**config.mk**
```make
export PLATFORM = asap7
export DESIGN_NAME = uart_rx_core
export DESIGN_NICKNAME = d
export VERILOG_FILES = /design/src/rtl/uart_pkg.sv /design/src/rtl/sync_2ff.sv /design/src/rtl/uart_rx_core.sv
export SDC_FILE = /design/constraint.sdc
export NUM_CORES = 1
export LEC_CHECK = 0
export BUFFER_PORTS_ARGS = -buffer_cell BUFx2_ASAP7_75t_R
export CORE_UTILIZATION = 42
export CORNER = BC
export DETAILED_ROUTE_END_ITERATION = 16
export PLACE_DENSITY = 0.7
export SLEW_MARGIN = 5
export SYNTH_ARGS = -nofsm -noshare
export SYNTH_HDL_FRONTEND = slang
export SYNTH_SLANG_ARGS = --single-unit
```
**constraint.sdc**
```tcl
# times in ps, capacitances in fF
create_clock -name clk_in -period 360 [get_ports clk_in]
set_input_delay 72 -clock clk_in [delete_from_list [all_inputs] [get_ports clk_in]]
set_output_delay 72 -clock clk_in [all_outputs]
set_load 2 [all_outputs]
```
**src/rtl/uart_pkg.sv**
```systemverilog
// Shared UART definitions: receiver FSM states and default frame geometry,
// reused by the companion transmitter.
package uart_pkg;

    localparam int UART_OVERSAMPLING = 8;
    localparam int UART_DATA_BITS    = 8;

    typedef enum logic [1:0] {
        IDLE  = 2'd0,
        START = 2'd1,
        DATA  = 2'd2,
        STOP  = 2'd3
    } uart_rx_state_t;

endpackage : uart_pkg

```
**src/rtl/sync_2ff.sv**
```systemverilog
// Two-flop synchroniser for a single asynchronous input, with a
// configurable reset level so an idle-high line does not glitch at reset.
module sync_2ff #(
    parameter logic RESET_VAL = 1'b1
) (
    input  logic clk_in,
    input  logic nrst_in,
    input  logic d_in,
    output logic q_out
);

    logic meta_q;
    logic sync_q;

    always_ff @(posedge clk_in or negedge nrst_in) begin
        if (!nrst_in) begin
            meta_q <= RESET_VAL;
            sync_q <= RESET_VAL;
        end else begin
            meta_q <= d_in;
            sync_q <= meta_q;
        end
    end

    assign q_out = sync_q;

endmodule : sync_2ff

```
**src/rtl/uart_rx_core.sv**
```systemverilog
// Oversampling UART receiver: finds the start edge, samples each bit at its
// centre and publishes the word with a one-cycle ready pulse on a good stop bit.
module uart_rx_core
    import uart_pkg::*;
#(
    parameter int OVERSAMPLING = UART_OVERSAMPLING,  // even, >= 4
    parameter int DATA_BITS    = UART_DATA_BITS
) (
    input  logic                 clk_in,
    input  logic                 nrst_in,
    input  logic                 rx_serial_in,
    output logic                 data_rdy_out,
    output logic [DATA_BITS-1:0] rx_data_out
);

    localparam int CNT_W = $clog2(OVERSAMPLING);
    localparam int IDX_W = $clog2(DATA_BITS + 1);

    localparam logic [CNT_W-1:0] HALF_LAST = CNT_W'(OVERSAMPLING / 2 - 1);
    localparam logic [CNT_W-1:0] FULL_LAST = CNT_W'(OVERSAMPLING - 1);
    localparam logic [IDX_W-1:0] LAST_IDX  = IDX_W'(DATA_BITS - 1);

    logic rxs;

    uart_rx_state_t        state_q, state_d;
    logic                  rxs_prev_q, rxs_prev_d;
    logic [CNT_W-1:0]      cnt_q, cnt_d;
    logic [IDX_W-1:0]      bit_idx_q, bit_idx_d;
    logic [DATA_BITS-1:0]  shift_q, shift_d;
    logic [DATA_BITS-1:0]  data_q, data_d;
    logic                  rdy_q, rdy_d;

    sync_2ff #(
        .RESET_VAL (1'b1)
    ) u_sync (
        .clk_in  (clk_in),
        .nrst_in (nrst_in),
        .d_in    (rx_serial_in),
        .q_out   (rxs)
    );

    always_ff @(posedge clk_in or negedge nrst_in) begin
        if (!nrst_in) begin
            state_q    <= IDLE;
            rxs_prev_q <= 1'b1;
            cnt_q      <= '0;
            bit_idx_q  <= '0;
            shift_q    <= '0;
            data_q     <= '0;
            rdy_q      <= 1'b0;
        end else begin
            state_q    <= state_d;
            rxs_prev_q <= rxs_prev_d;
            cnt_q      <= cnt_d;
            bit_idx_q  <= bit_idx_d;
            shift_q    <= shift_d;
            data_q     <= data_d;
            rdy_q      <= rdy_d;
        end
    end

    always_comb begin
        state_d    = state_q;
        rxs_prev_d = rxs;
        cnt_d      = cnt_q;
        bit_idx_d  = bit_idx_q;
        shift_d    = shift_q;
        data_d     = data_q;
        rdy_d      = 1'b0;

        case (state_q)
            IDLE: begin
                // Only a real 1->0 transition starts a frame, so a line stuck
                // low after a framing error stays ignored.
                if (rxs_prev_q && !rxs) begin
                    cnt_d   = '0;
                    state_d = START;
                end
            end

            START: begin
                if (cnt_q == HALF_LAST) begin
                    if (!rxs) begin
                        cnt_d     = '0;
                        bit_idx_d = '0;
                        state_d   = DATA;
                    end else begin
                        state_d = IDLE;
                    end
                end else begin
                    cnt_d = cnt_q + 1'b1;
                end
            end

            DATA: begin
                if (cnt_q == FULL_LAST) begin
                    cnt_d = '0;
                    for (int i = 0; i < DATA_BITS; i++) begin
                        if (bit_idx_q == IDX_W'(i)) begin
                            shift_d[i] = rxs;
                        end
                    end
                    bit_idx_d = bit_idx_q + 1'b1;
                    if (bit_idx_q == LAST_IDX) begin
                        state_d = STOP;
                    end
                end else begin
                    cnt_d = cnt_q + 1'b1;
                end
            end

            STOP: begin
                if (cnt_q == FULL_LAST) begin
                    cnt_d   = '0;
                    state_d = IDLE;
                    // A low stop bit is a framing error: the word is dropped.
                    if (rxs) begin
                        data_d = shift_q;
                        rdy_d  = 1'b1;
                    end
                end else begin
                    cnt_d = cnt_q + 1'b1;
                end
            end

            default: begin
                state_d = IDLE;
            end
        endcase
    end

    assign data_rdy_out = rdy_q;
    assign rx_data_out  = data_q;

endmodule : uart_rx_core

```
==> metrics.cfg, run 1 <==
[cells_and_area]
final_area_sq_um = 25.8
diodes = 0
final_nets = 188
stdcell_count = 238
fillCellCount = 281
layout-drive-gt1-share = 0.215
syn_to_final_growth_pct = 16.6

[synth]
synth-seq-cells = 29
yosys_warnings = 1
netlist.area_leader.share = 0.496
syn_inst = 147
syn_area_sq_um = 22.2
synth.avg_cell_area_sq_um = 0.151
yosysTopAreaCell = DFFASRHQNx1
synthTopCellsByArea = DFFASRHQNx1, AOI21x1, NAND2x1, INVx1, AND2x2
yosysUniqueCellTypes = 27
ys_seq_area_frac = 0.496

[flow_run]
drv_cap = 0

[global_routing]
grtUsageTotal = 0.0529
globalRoutem3Util = 0.111
grtUsagem4 = 0.0246
grt_max_degree = 30
grt_pass1_vias = 1387
m2_usage = 0.106
grt-ovfl-total = 0
busiest_layer = M3
grt_pass1_wl_um = 596

[placement]
portBuffers = 11
routabilityCongestion = 0.489
dpl.cell_count = 230
dp_hpwl_um = 260
placed_area_sq_um = 24.9

[timing]
relSlewSlack = 0.695
fin_crit_sh = 0.543
rsz0062_at_grt = false
setup_viol = 0
skew_ps = 2.64
finalSetupTns_ps = 0
worst_slew_pin_slew_ps = 97.5
final_hold_viol_count = 0
min_period_ps = 196
maxSlewViolCount = 0
fmax_mhz = 5110

[floorplan]
die_h_um = 9.26
die_w_um = 9.26
io_pins = 12
coreArea_sq_um = 50.8
initial_core_util = 0.436
die_area_sq_um = 85.8
fp-row-count = 26

[critical_path]
critical_path.max_fanout = 11
worstSetupStartpointType = flop
arrival_ps = 218
reg2reg_slack_ps = 164
worstReg2RegStart = state_q[1]
end_kind = flop
r2r_cells = 4
criticalPathCategory = reg -> reg
required_ps = 383
worstReg2RegEnd = rx_data_out[6]

[routing]
vias = 1405
via_per_inst = 5.90
wl_per_cell_um = 1.43
dr.pass1.iters = 2
drt_iter0_markers = 23
drt_wl_total_um = 341
drc = 0
antenna_left = 0

[clock_network]
cts_max_path_buffers = 2
cts.clk_slew.worst_paths_ps = 20
cts-resized-gates = 0
ctsHoldBuffers = 0
root_buffer = BUFx2
cts_setup_buffers = 0
clkSinkCount = 29
cts_buffers = 5
clk_latency_ps = 36
cts_tree = done
cts-htree-levels = 2

[worst_hold_path]
hold_path.class = reg -> reg
worst_hold_path.endpoint = u_sync.q_out
hp-start = u_sync.meta_q
hold-path-cell-count = 1

[power_and_ir_drop]
ir_worst_vdd_v = 0.00317
p_per_area_nw_per_um2 = 16900
leakage_nw = 11.0

[status]
outcome = finished, final reports clean

[layout make-up]
| type | count | area (sq um) | area share |
|---|---|---|---|
| tie | 29 | 1.27 | 0.0491 |
| tap | 52 | 1.52 | 0.0587 |
| inverter | 20 | 0.919 | 0.0356 |
| multi-input combinational | 89 | 9.39 | 0.363 |
| timing repair buffer | 11 | 0.802 | 0.0310 |
| sequential | 29 | 11.0 | 0.426 |
| clock buffer | 8 | 0.948 | 0.0367 |
[worst max-delay path, cell delays in order, from the launching register on]
cell         delay, ps
DFFASRHQNx1         69
OR2x2               28
OR4x1               47
AND2x2              25
AOI21x1              8
[power breakdown]
group          switching, mW  internal [mW]
Combinational         0.0877         0.0717
Sequential            0.0423          0.132
Clock                 0.0413         0.0620
Total                  0.171          0.266
[worst max-delay path by stage]
stage | startpoint | to | slack [ps] | cells past startpoint
floorplan | cnt_q[1] | rx_data_out[0] | 188 | 6
global placement | state_q[1] | rx_data_out[5] | 173 | 4
detailed placement | state_q[1] | rx_data_out[7] | 169 | 4
CTS | state_q[1] | rx_data_out[7] | 165 | 4
global route | state_q[1] | bit_idx_q[1] | 158 | 4
finish | state_q[1] | rx_data_out[6] | 164 | 4
[synth_stat cells]
cell          n
AND4x1        7
OR3x1         6
AOI211x1      1
OR2x2         4
AOI22x1       2
AND2x2        9
INVx4         1
BUFx2         4
BUFx3         1
AOI21x1      18
NOR2x1        2
TIEHIx1       1
OA21x2        4
OAI21x1       2
INVx1        19
NAND2x1      10
AO21x1        5
BUFx6f        3
AND5x1        2
OR5x1         1
AO211x2       2
AND3x1        9
XOR2x2        1
NAND3x1       2
AO22x1        1
DFFASRHQNx1  29
OR4x1         1
[cells by family after synthesis]
| logic type | share of synthesized area |
|---|---|
| xor+xnor | 0.00724 |
| simple gates | 0.225 |
| flops | 0.496 |
| compound gates | 0.191 |
| other cells | 0.00197 |
| buf+inv | 0.0783 |
[layer usage]
| metal | up-vias | share of wire | wire length, um |
|---|---|---|---|
| M1 | 541 | - | - |
| M2 | 802 | 0.37 | 126 |
| M3 | 53 | 0.52 | 177 |
| M4 | 9 | 0.082 | 28 |
| M5 | 0 | 0.023 | 8 |
| M6 | 0 | 0 | 0 |
| M7 | - | 0 | 0 |
[cell usage in the layout (no fill, tap or decap), types with 4 or more instances in the layout]
| master | n |
|---|---|
| AND2x2 | 9 |
| AND3x1 | 9 |
| AND4x1 | 7 |
| AO21x1 | 5 |
| AOI21x1 | 18 |
| BUFx2 | 16 |
| DFFASRHQNx1 | 29 |
| INVx1 | 19 |
| NAND2x1 | 10 |
| OA21x2 | 4 |
| OR2x2 | 4 |
| OR3x1 | 6 |
| TIEHIx1 | 29 |
[sequential cells by signal, summed over array words and instances (netlist names)]
register / count
bit_idx_q: 4
cnt_q: 3
data_rdy_out: 1
rx_data_out: 8
rxs_prev_q: 1
shift_q: 8
state_q: 2
u_sync.meta_q: 1
u_sync.q_out: 1
[metrics by stage]
stage	util	power [mW]	hold WS [ps]	setup WS, ps
global placement	0.490	0.334	31.4	173
detailed placement	0.490	0.337	31.9	169
CTS	0.509	0.439	31.3	165
global route	0.509	0.452	29.4	158
floorplan	-	0.324	30.8	188
finish	0.509	0.437	31.6	164
No activity file was read; power rests on OpenSTA's default activity.
==> run 2: changes to the inputs <==
Settings changed: PLACE_DENSITY 0.7 to 0.72.
Clock period 360 ps to 175 ps, I/O delays scaled along.
==> run 2 against run 1 <==
Compared with the run above: fmax is 15% higher; total power is 100% higher; sequential share of layout area decreased by 1.1 points; combinational power grew to 2.6 times the previous value; final cell count grew 5.0%; die area is the same; register-to-register slack worse by 160 ps; utilization rose by 1.4 points; clock skew down 0.13 ps; critical path depth unchanged; routed wire length increased by 6.7%; via count rose by 2.6%; critical path type unchanged; critical endpoint unchanged; largest cell class unchanged; largest power group is now combinational cells; highest routed layer unchanged.
==> metrics.cfg, run 2 (synthesized netlist as in run 1, its figures left out) <==
[clock_network]
clk_latency_ps = 36  ; about the same
cts_max_path_buffers = 2  ; unchanged
cts-htree-levels = 2  ; unchanged
root_buffer = BUFx2
cts_setup_buffers = 0  ; unchanged
clkSinkCount = 29  ; unchanged
cts_buffers = 5  ; unchanged
cts.clk_slew.worst_paths_ps = 20  ; about the same
cts_tree = done

[critical_path]
critical_path.max_fanout = 9  ; -2
worstSetupStartpointType = flop
required_ps = 197  ; -185 ps
end_kind = flop
arrival_ps = 192  ; -26 ps
criticalPathCategory = reg -> reg

[floorplan]
initial_core_util = 0.436  ; unchanged
die_area_sq_um = 85.8  ; unchanged
die_h_um = 9.26  ; unchanged
io_pins = 12  ; unchanged
fp-row-count = 26  ; unchanged
coreArea_sq_um = 50.8  ; unchanged
die_w_um = 9.26  ; unchanged

[placement]
placed_area_sq_um = 25.9  ; +3.9%
portBuffers = 11  ; unchanged
dp_hpwl_um = 281  ; +7.9%
routabilityCongestion = 0.506  ; +3.6%

[cells_and_area]
diodes = 0  ; unchanged
final_area_sq_um = 26.6  ; +2.8%
final_cell_mix = DFFASRHQNx1, TIEHIx1, BUFx2
fillCellCount = 285  ; +1.4%
final_nets = 200  ; +6.4%
seqCellArea_sq_um = 11.0  ; unchanged
layout-drive-gt1-share = 0.278  ; +0.0627
multi_input_area_sq_um = 9.43  ; +0.47%
syn_to_final_growth_pct = 19.8

[timing]
final_hold_viol_count = 0  ; unchanged
fmax_mhz = 5900  ; +15%
worst_slew_pin_slew_ps = 82.8  ; -14.6 ps
finalSetupTns_ps = 0  ; unchanged
maxSlewViolCount = 0  ; unchanged
rsz0062_at_grt = false
setup_viol = 0  ; unchanged
fin_crit_sh = 0.969  ; +0.425
skew_ps = 2.52  ; -0.126 ps
relSlewSlack = 0.741  ; +0.0457
min_period_ps = 170  ; -26.0 ps

[global_routing]
grt_pass1_wl_um = 647  ; +8.6%
grt_pass1_vias = 1419  ; +2.3%
grt_max_degree = 25  ; -17%
grtUsageTotal = 0.0588  ; +0.00591
grt-ovfl-total = 0  ; unchanged

[status]
outcome = finished, final reports clean

[power_and_ir_drop]
leakage_nw = 11.6  ; +5.6%
p_per_area_nw_per_um2 = 33100  ; +95%
ir_worst_vdd_v = 0.00611  ; +93%

[routing]
wl_m2_um = 131  ; +4.0%
drc = 0  ; unchanged
dr.pass1.iters = 3  ; +1
vias = 1441  ; +2.6%
drt_wl_total_um = 364  ; +6.7%
m3RoutedLength_um = 191  ; +7.9%
wl_per_cell_um = 1.46  ; +1.6%
drt_iter0_markers = 2  ; -91%
via_per_inst = 5.76  ; -2.4%
dr_wl_m4_um = 30  ; +7.1%
antenna_left = 0  ; unchanged

[flow_run]
drv_cap = 0  ; unchanged

[worst_hold_path]
hold_path.class = in -> async

run 2: worst paths after layout:
check                               from        endpoint  slack (ps)  cells past startpoint
setup reg to reg              state_q[1]  rx_data_out[6]           5                      4
hold reg to reg            u_sync.meta_q    u_sync.q_out          32                      1
max in group asynchronous        nrst_in  rx_data_out[3]         113                      2
min in group clk_in         rx_serial_in   u_sync.meta_q           8                      2
hold / removal                   nrst_in    data_rdy_out           8                      1
setup / recovery              state_q[1]  rx_data_out[6]           5                      4
run 2: metrics by stage:
stage          worst slack [ps]  hold slack, ps  cells  power [mW]   util
2_1_floorplan              2.68            9.21    175       0.666      -
3_3_place_gp               4.27            31.3    241       0.733  0.509
3_5_place_dp               2.08            32.2    241       0.741  0.509
4_1_cts                    4.64            7.02    250       0.881  0.522
5_1_grt                    1.87            5.27    250       0.914  0.523
6_report                   5.50            7.77    250       0.878  0.523
run 2: cell type report:
type	count	area share
Sequential cell	29	0.414
Tap cell	52	0.0571
Timing Repair Buffer	23	0.0692
Clock buffer	8	0.0220
Multi-Input combinational cell	89	0.355
Inverter	20	0.0346
Tie cell	29	0.0478
run 2: timing repair:
action | 4_1_cts | 5_1_grt
hold buffers | 1 | 0
hold endpoints to repair | 1 | 0
resized for setup | 1 | 2
endpoints found under the setup margin | 7 | 2
run 2: layer usage:
layer / track usage / vias to the layer above / share of wire
M5: 0.0192 / 0 / 0.027
M3: 0.121 / 67 / 0.52
M4: 0.0222 / 10 / 0.082
M1: - / 565 / -
M7: 0 / - / 0
M2: 0.124 / 799 / 0.36
M6: 0 / 0 / 0
run 2: where the power goes:
group          leakage [nW]  switching (mW)  internal (mW)  total [mW]
Combinational          8.19           0.222          0.189       0.410
Clock                 0.348          0.0804         0.0600       0.140
Sequential             3.08          0.0543          0.272       0.327
Total                  11.6           0.357          0.521       0.878
run 2: critical path, cell delays in order, from the launching register on:
cell and delay (ps):
DFFASRHQNx1 55, OR2x2 24, OR4x2 44, AND2x2 22
AOI21x1 9
==> run 3: changes to the inputs <==
Settings changed: CTS_BUF_LIST set to BUFx2_ASAP7_75t_R BUFx4_ASAP7_75t_R BUFx8_ASAP7_75t_R, GPL_TIMING_DRIVEN set to 0.
==> run 3 against run 2 <==
Compared with the run above: clock-buffer cell count fell by 1; first-iteration DRC count up 100%; sequential cell count stayed put; clock skew increased by 0.30 ps; sequential share of layout area decreased by 0.52 points; worst hold slack worse by 0.49 ps; utilization rose by 0.66 points; critical path type unchanged.
==> metrics.cfg, run 3 (synthesized netlist as in run 1, its figures left out) <==
[global_routing]
grt_pass1_wl_um = 608  ; -6.0%
grt-ovfl-total = 0  ; unchanged
grtUsageTotal = 0.0559  ; -0.00292
busiest_layer = M2
grt_pass1_vias = 1325  ; -6.6%
m2_usage = 0.121  ; -0.00348
globalRoutem3Util = 0.111  ; -0.0102
grtUsagem4 = 0.0250  ; +0.00283
grt_max_degree = 30  ; +20%

[cells_and_area]
stdcell_count = 249  ; -0.40%
final_nets = 200  ; unchanged
syn_to_final_growth_pct = 21.3
post-route-util = 0.529  ; +0.00660
final_cell_mix = DFFASRHQNx1, TIEHIx1, BUFx2
diodes = 0  ; unchanged
final_area_sq_um = 26.9  ; +1.3%
layout-drive-gt1-share = 0.264  ; -0.0138

[clock_network]
cts_buffers = 5  ; unchanged
cts.clk_slew.worst_paths_ps = 20  ; about the same
root_buffer = BUFx2
cts_tree = done
clkSinkCount = 29  ; unchanged
cts-htree-levels = 2  ; unchanged
cts_max_path_buffers = 2  ; unchanged
clk_latency_ps = 36  ; about the same

[timing]
rsz0062_at_grt = true
skew_ps = 2.81  ; +0.295 ps
fmax_mhz = 5750  ; -2.5%
final_hold_viol_count = 0  ; unchanged
maxSlewViolCount = 0  ; unchanged
relSlewSlack = 0.683  ; -0.0585
fin_crit_sh = 0.993  ; +0.0248
setup_viol = 0  ; unchanged
min_period_ps = 174  ; +4.34 ps
worst_slew_pin_slew_ps = 102  ; +18.7 ps
setup_ws_ps = 1.16  ; -4.34 ps

[floorplan]
die_area_sq_um = 85.8  ; unchanged
die_h_um = 9.26  ; unchanged
coreArea_sq_um = 50.8  ; unchanged
io_pins = 12  ; unchanged
fp-row-count = 26  ; unchanged
die_w_um = 9.26  ; unchanged
initial_core_util = 0.436  ; unchanged

[routing]
antenna_left = 0  ; unchanged
drt_wl_total_um = 356  ; -2.2%
wl_per_cell_um = 1.43  ; -1.8%
dr.pass1.iters = 2  ; -1
drc = 0  ; unchanged
vias = 1448  ; +0.49%
via_per_inst = 5.82  ; +0.89%
drt_iter0_markers = 4  ; +2

[critical_path]
cp-startpoint = cnt_q[1]
worstReg2RegEnd = shift_q[2]
criticalPathCategory = reg -> reg
r2r_cells = 5  ; +1
cp-endpoint = shift_q[2]
critical_path.max_fanout = 8  ; -1
reg2reg_slack_ps = 1  ; -4 ps
arrival_ps = 205  ; +13 ps
required_ps = 206  ; +9 ps
worstSetupStartpointType = flop
end_kind = flop
worstReg2RegStart = cnt_q[1]

[power_and_ir_drop]
p_per_area_nw_per_um2 = 33600  ; +1.7%
ir_worst_vdd_v = 0.00591  ; -3.3%
leakage_nw = 12.5  ; +7.3%

[flow_run]
drv_cap = 0  ; unchanged

[placement]
portBuffers = 11  ; unchanged
dpl.cell_count = 238  ; -1.2%
dp_hpwl_um = 259  ; -7.9%
placed_area_sq_um = 25.7  ; -0.56%
routabilityCongestion = 0.487  ; -3.9%
place_ws_ps = -6.02  ; -8.10 ps

[status]
outcome = finished, final reports clean

[worst_hold_path]
hold_path.class = in -> reg

run 3: changes by cell type in the layout (fill, tap and decap cells not counted), sizes merged:
cell / before / now
BUF: 31 / 30
run 3: stage by stage:
step | TNS (ps) | hold slack, ps | power (mW)
after detailed placement | -43.8 | 31.9 | 0.729
after global routing | -4.62 | 4.87 | 0.939
after CTS | 0 | 6.30 | 0.889
after global placement | -41.8 | 31.8 | 0.726
after floorplan | 0 | 9.21 | 0.666
final | 0 | 7.28 | 0.904
run 3: worst min-delay path by stage:
| stage | slack (ps) | depth (start not counted) | endpoint | start |
|---|---|---|---|---|
| 2_1_floorplan | 9 | 0 | rxs_prev_q | nrst_in |
| 4_1_cts | 6 | 2 | u_sync.meta_q | rx_serial_in |
| 3_5_place_dp | 32 | 1 | u_sync.q_out | u_sync.meta_q |
| 6_report | 7 | 2 | u_sync.meta_q | rx_serial_in |
| 3_3_place_gp | 32 | 1 | u_sync.q_out | u_sync.meta_q |
| 5_1_grt | 5 | 2 | u_sync.meta_q | rx_serial_in |
run 3: timing repair:
| item | CTS | global route |
|---|---|---|
| pin swaps | 1 | 1 |
| cloned | 1 | 0 |
| setup buffers | 2 | 1 |
| setup endpoints to repair | 11 | 7 |
| hold buffers | 1 | 0 |
| gates resized for setup | 3 | 4 |
| endpoints found under the hold margin | 1 | 0 |
run 3: report_power, final:
| group | switching (mW) | leakage [nW] | total [mW] | internal [mW] |
|---|---|---|---|---|
| Clock | 0.0805 | 0.413 | 0.152 | 0.0712 |
| Sequential | 0.0479 | 3.08 | 0.320 | 0.272 |
| Combinational | 0.231 | 8.98 | 0.431 | 0.200 |
run 3: cell type report:
cell class	instances	area, sq um
fill	267	23.9
sequential	29	11.0
multi-input combinational	89	9.67
tap	52	1.52
tie	29	1.27
timing repair buffer	16	1.22
inverter	20	0.919
buffer	7	0.685
clock buffer	7	0.612
run 3: metal layers:
metal / vias up / part of all wire / wire length [um]
M5: 0 / 0.020 / 7
M4: 10 / 0.079 / 28
M7: - / 0 / 0
M1: 564 / - / -
M6: 0 / 0 / 0
M2: 809 / 0.39 / 140
M3: 65 / 0.51 / 180
run 3: critical path: stages (launching register included):
cell	delay (ps)
DFFASRHQNx1	55
NOR2x1	29
AND4x1	25
BUFx2	23
AND4x1	27
AOI21x1	7
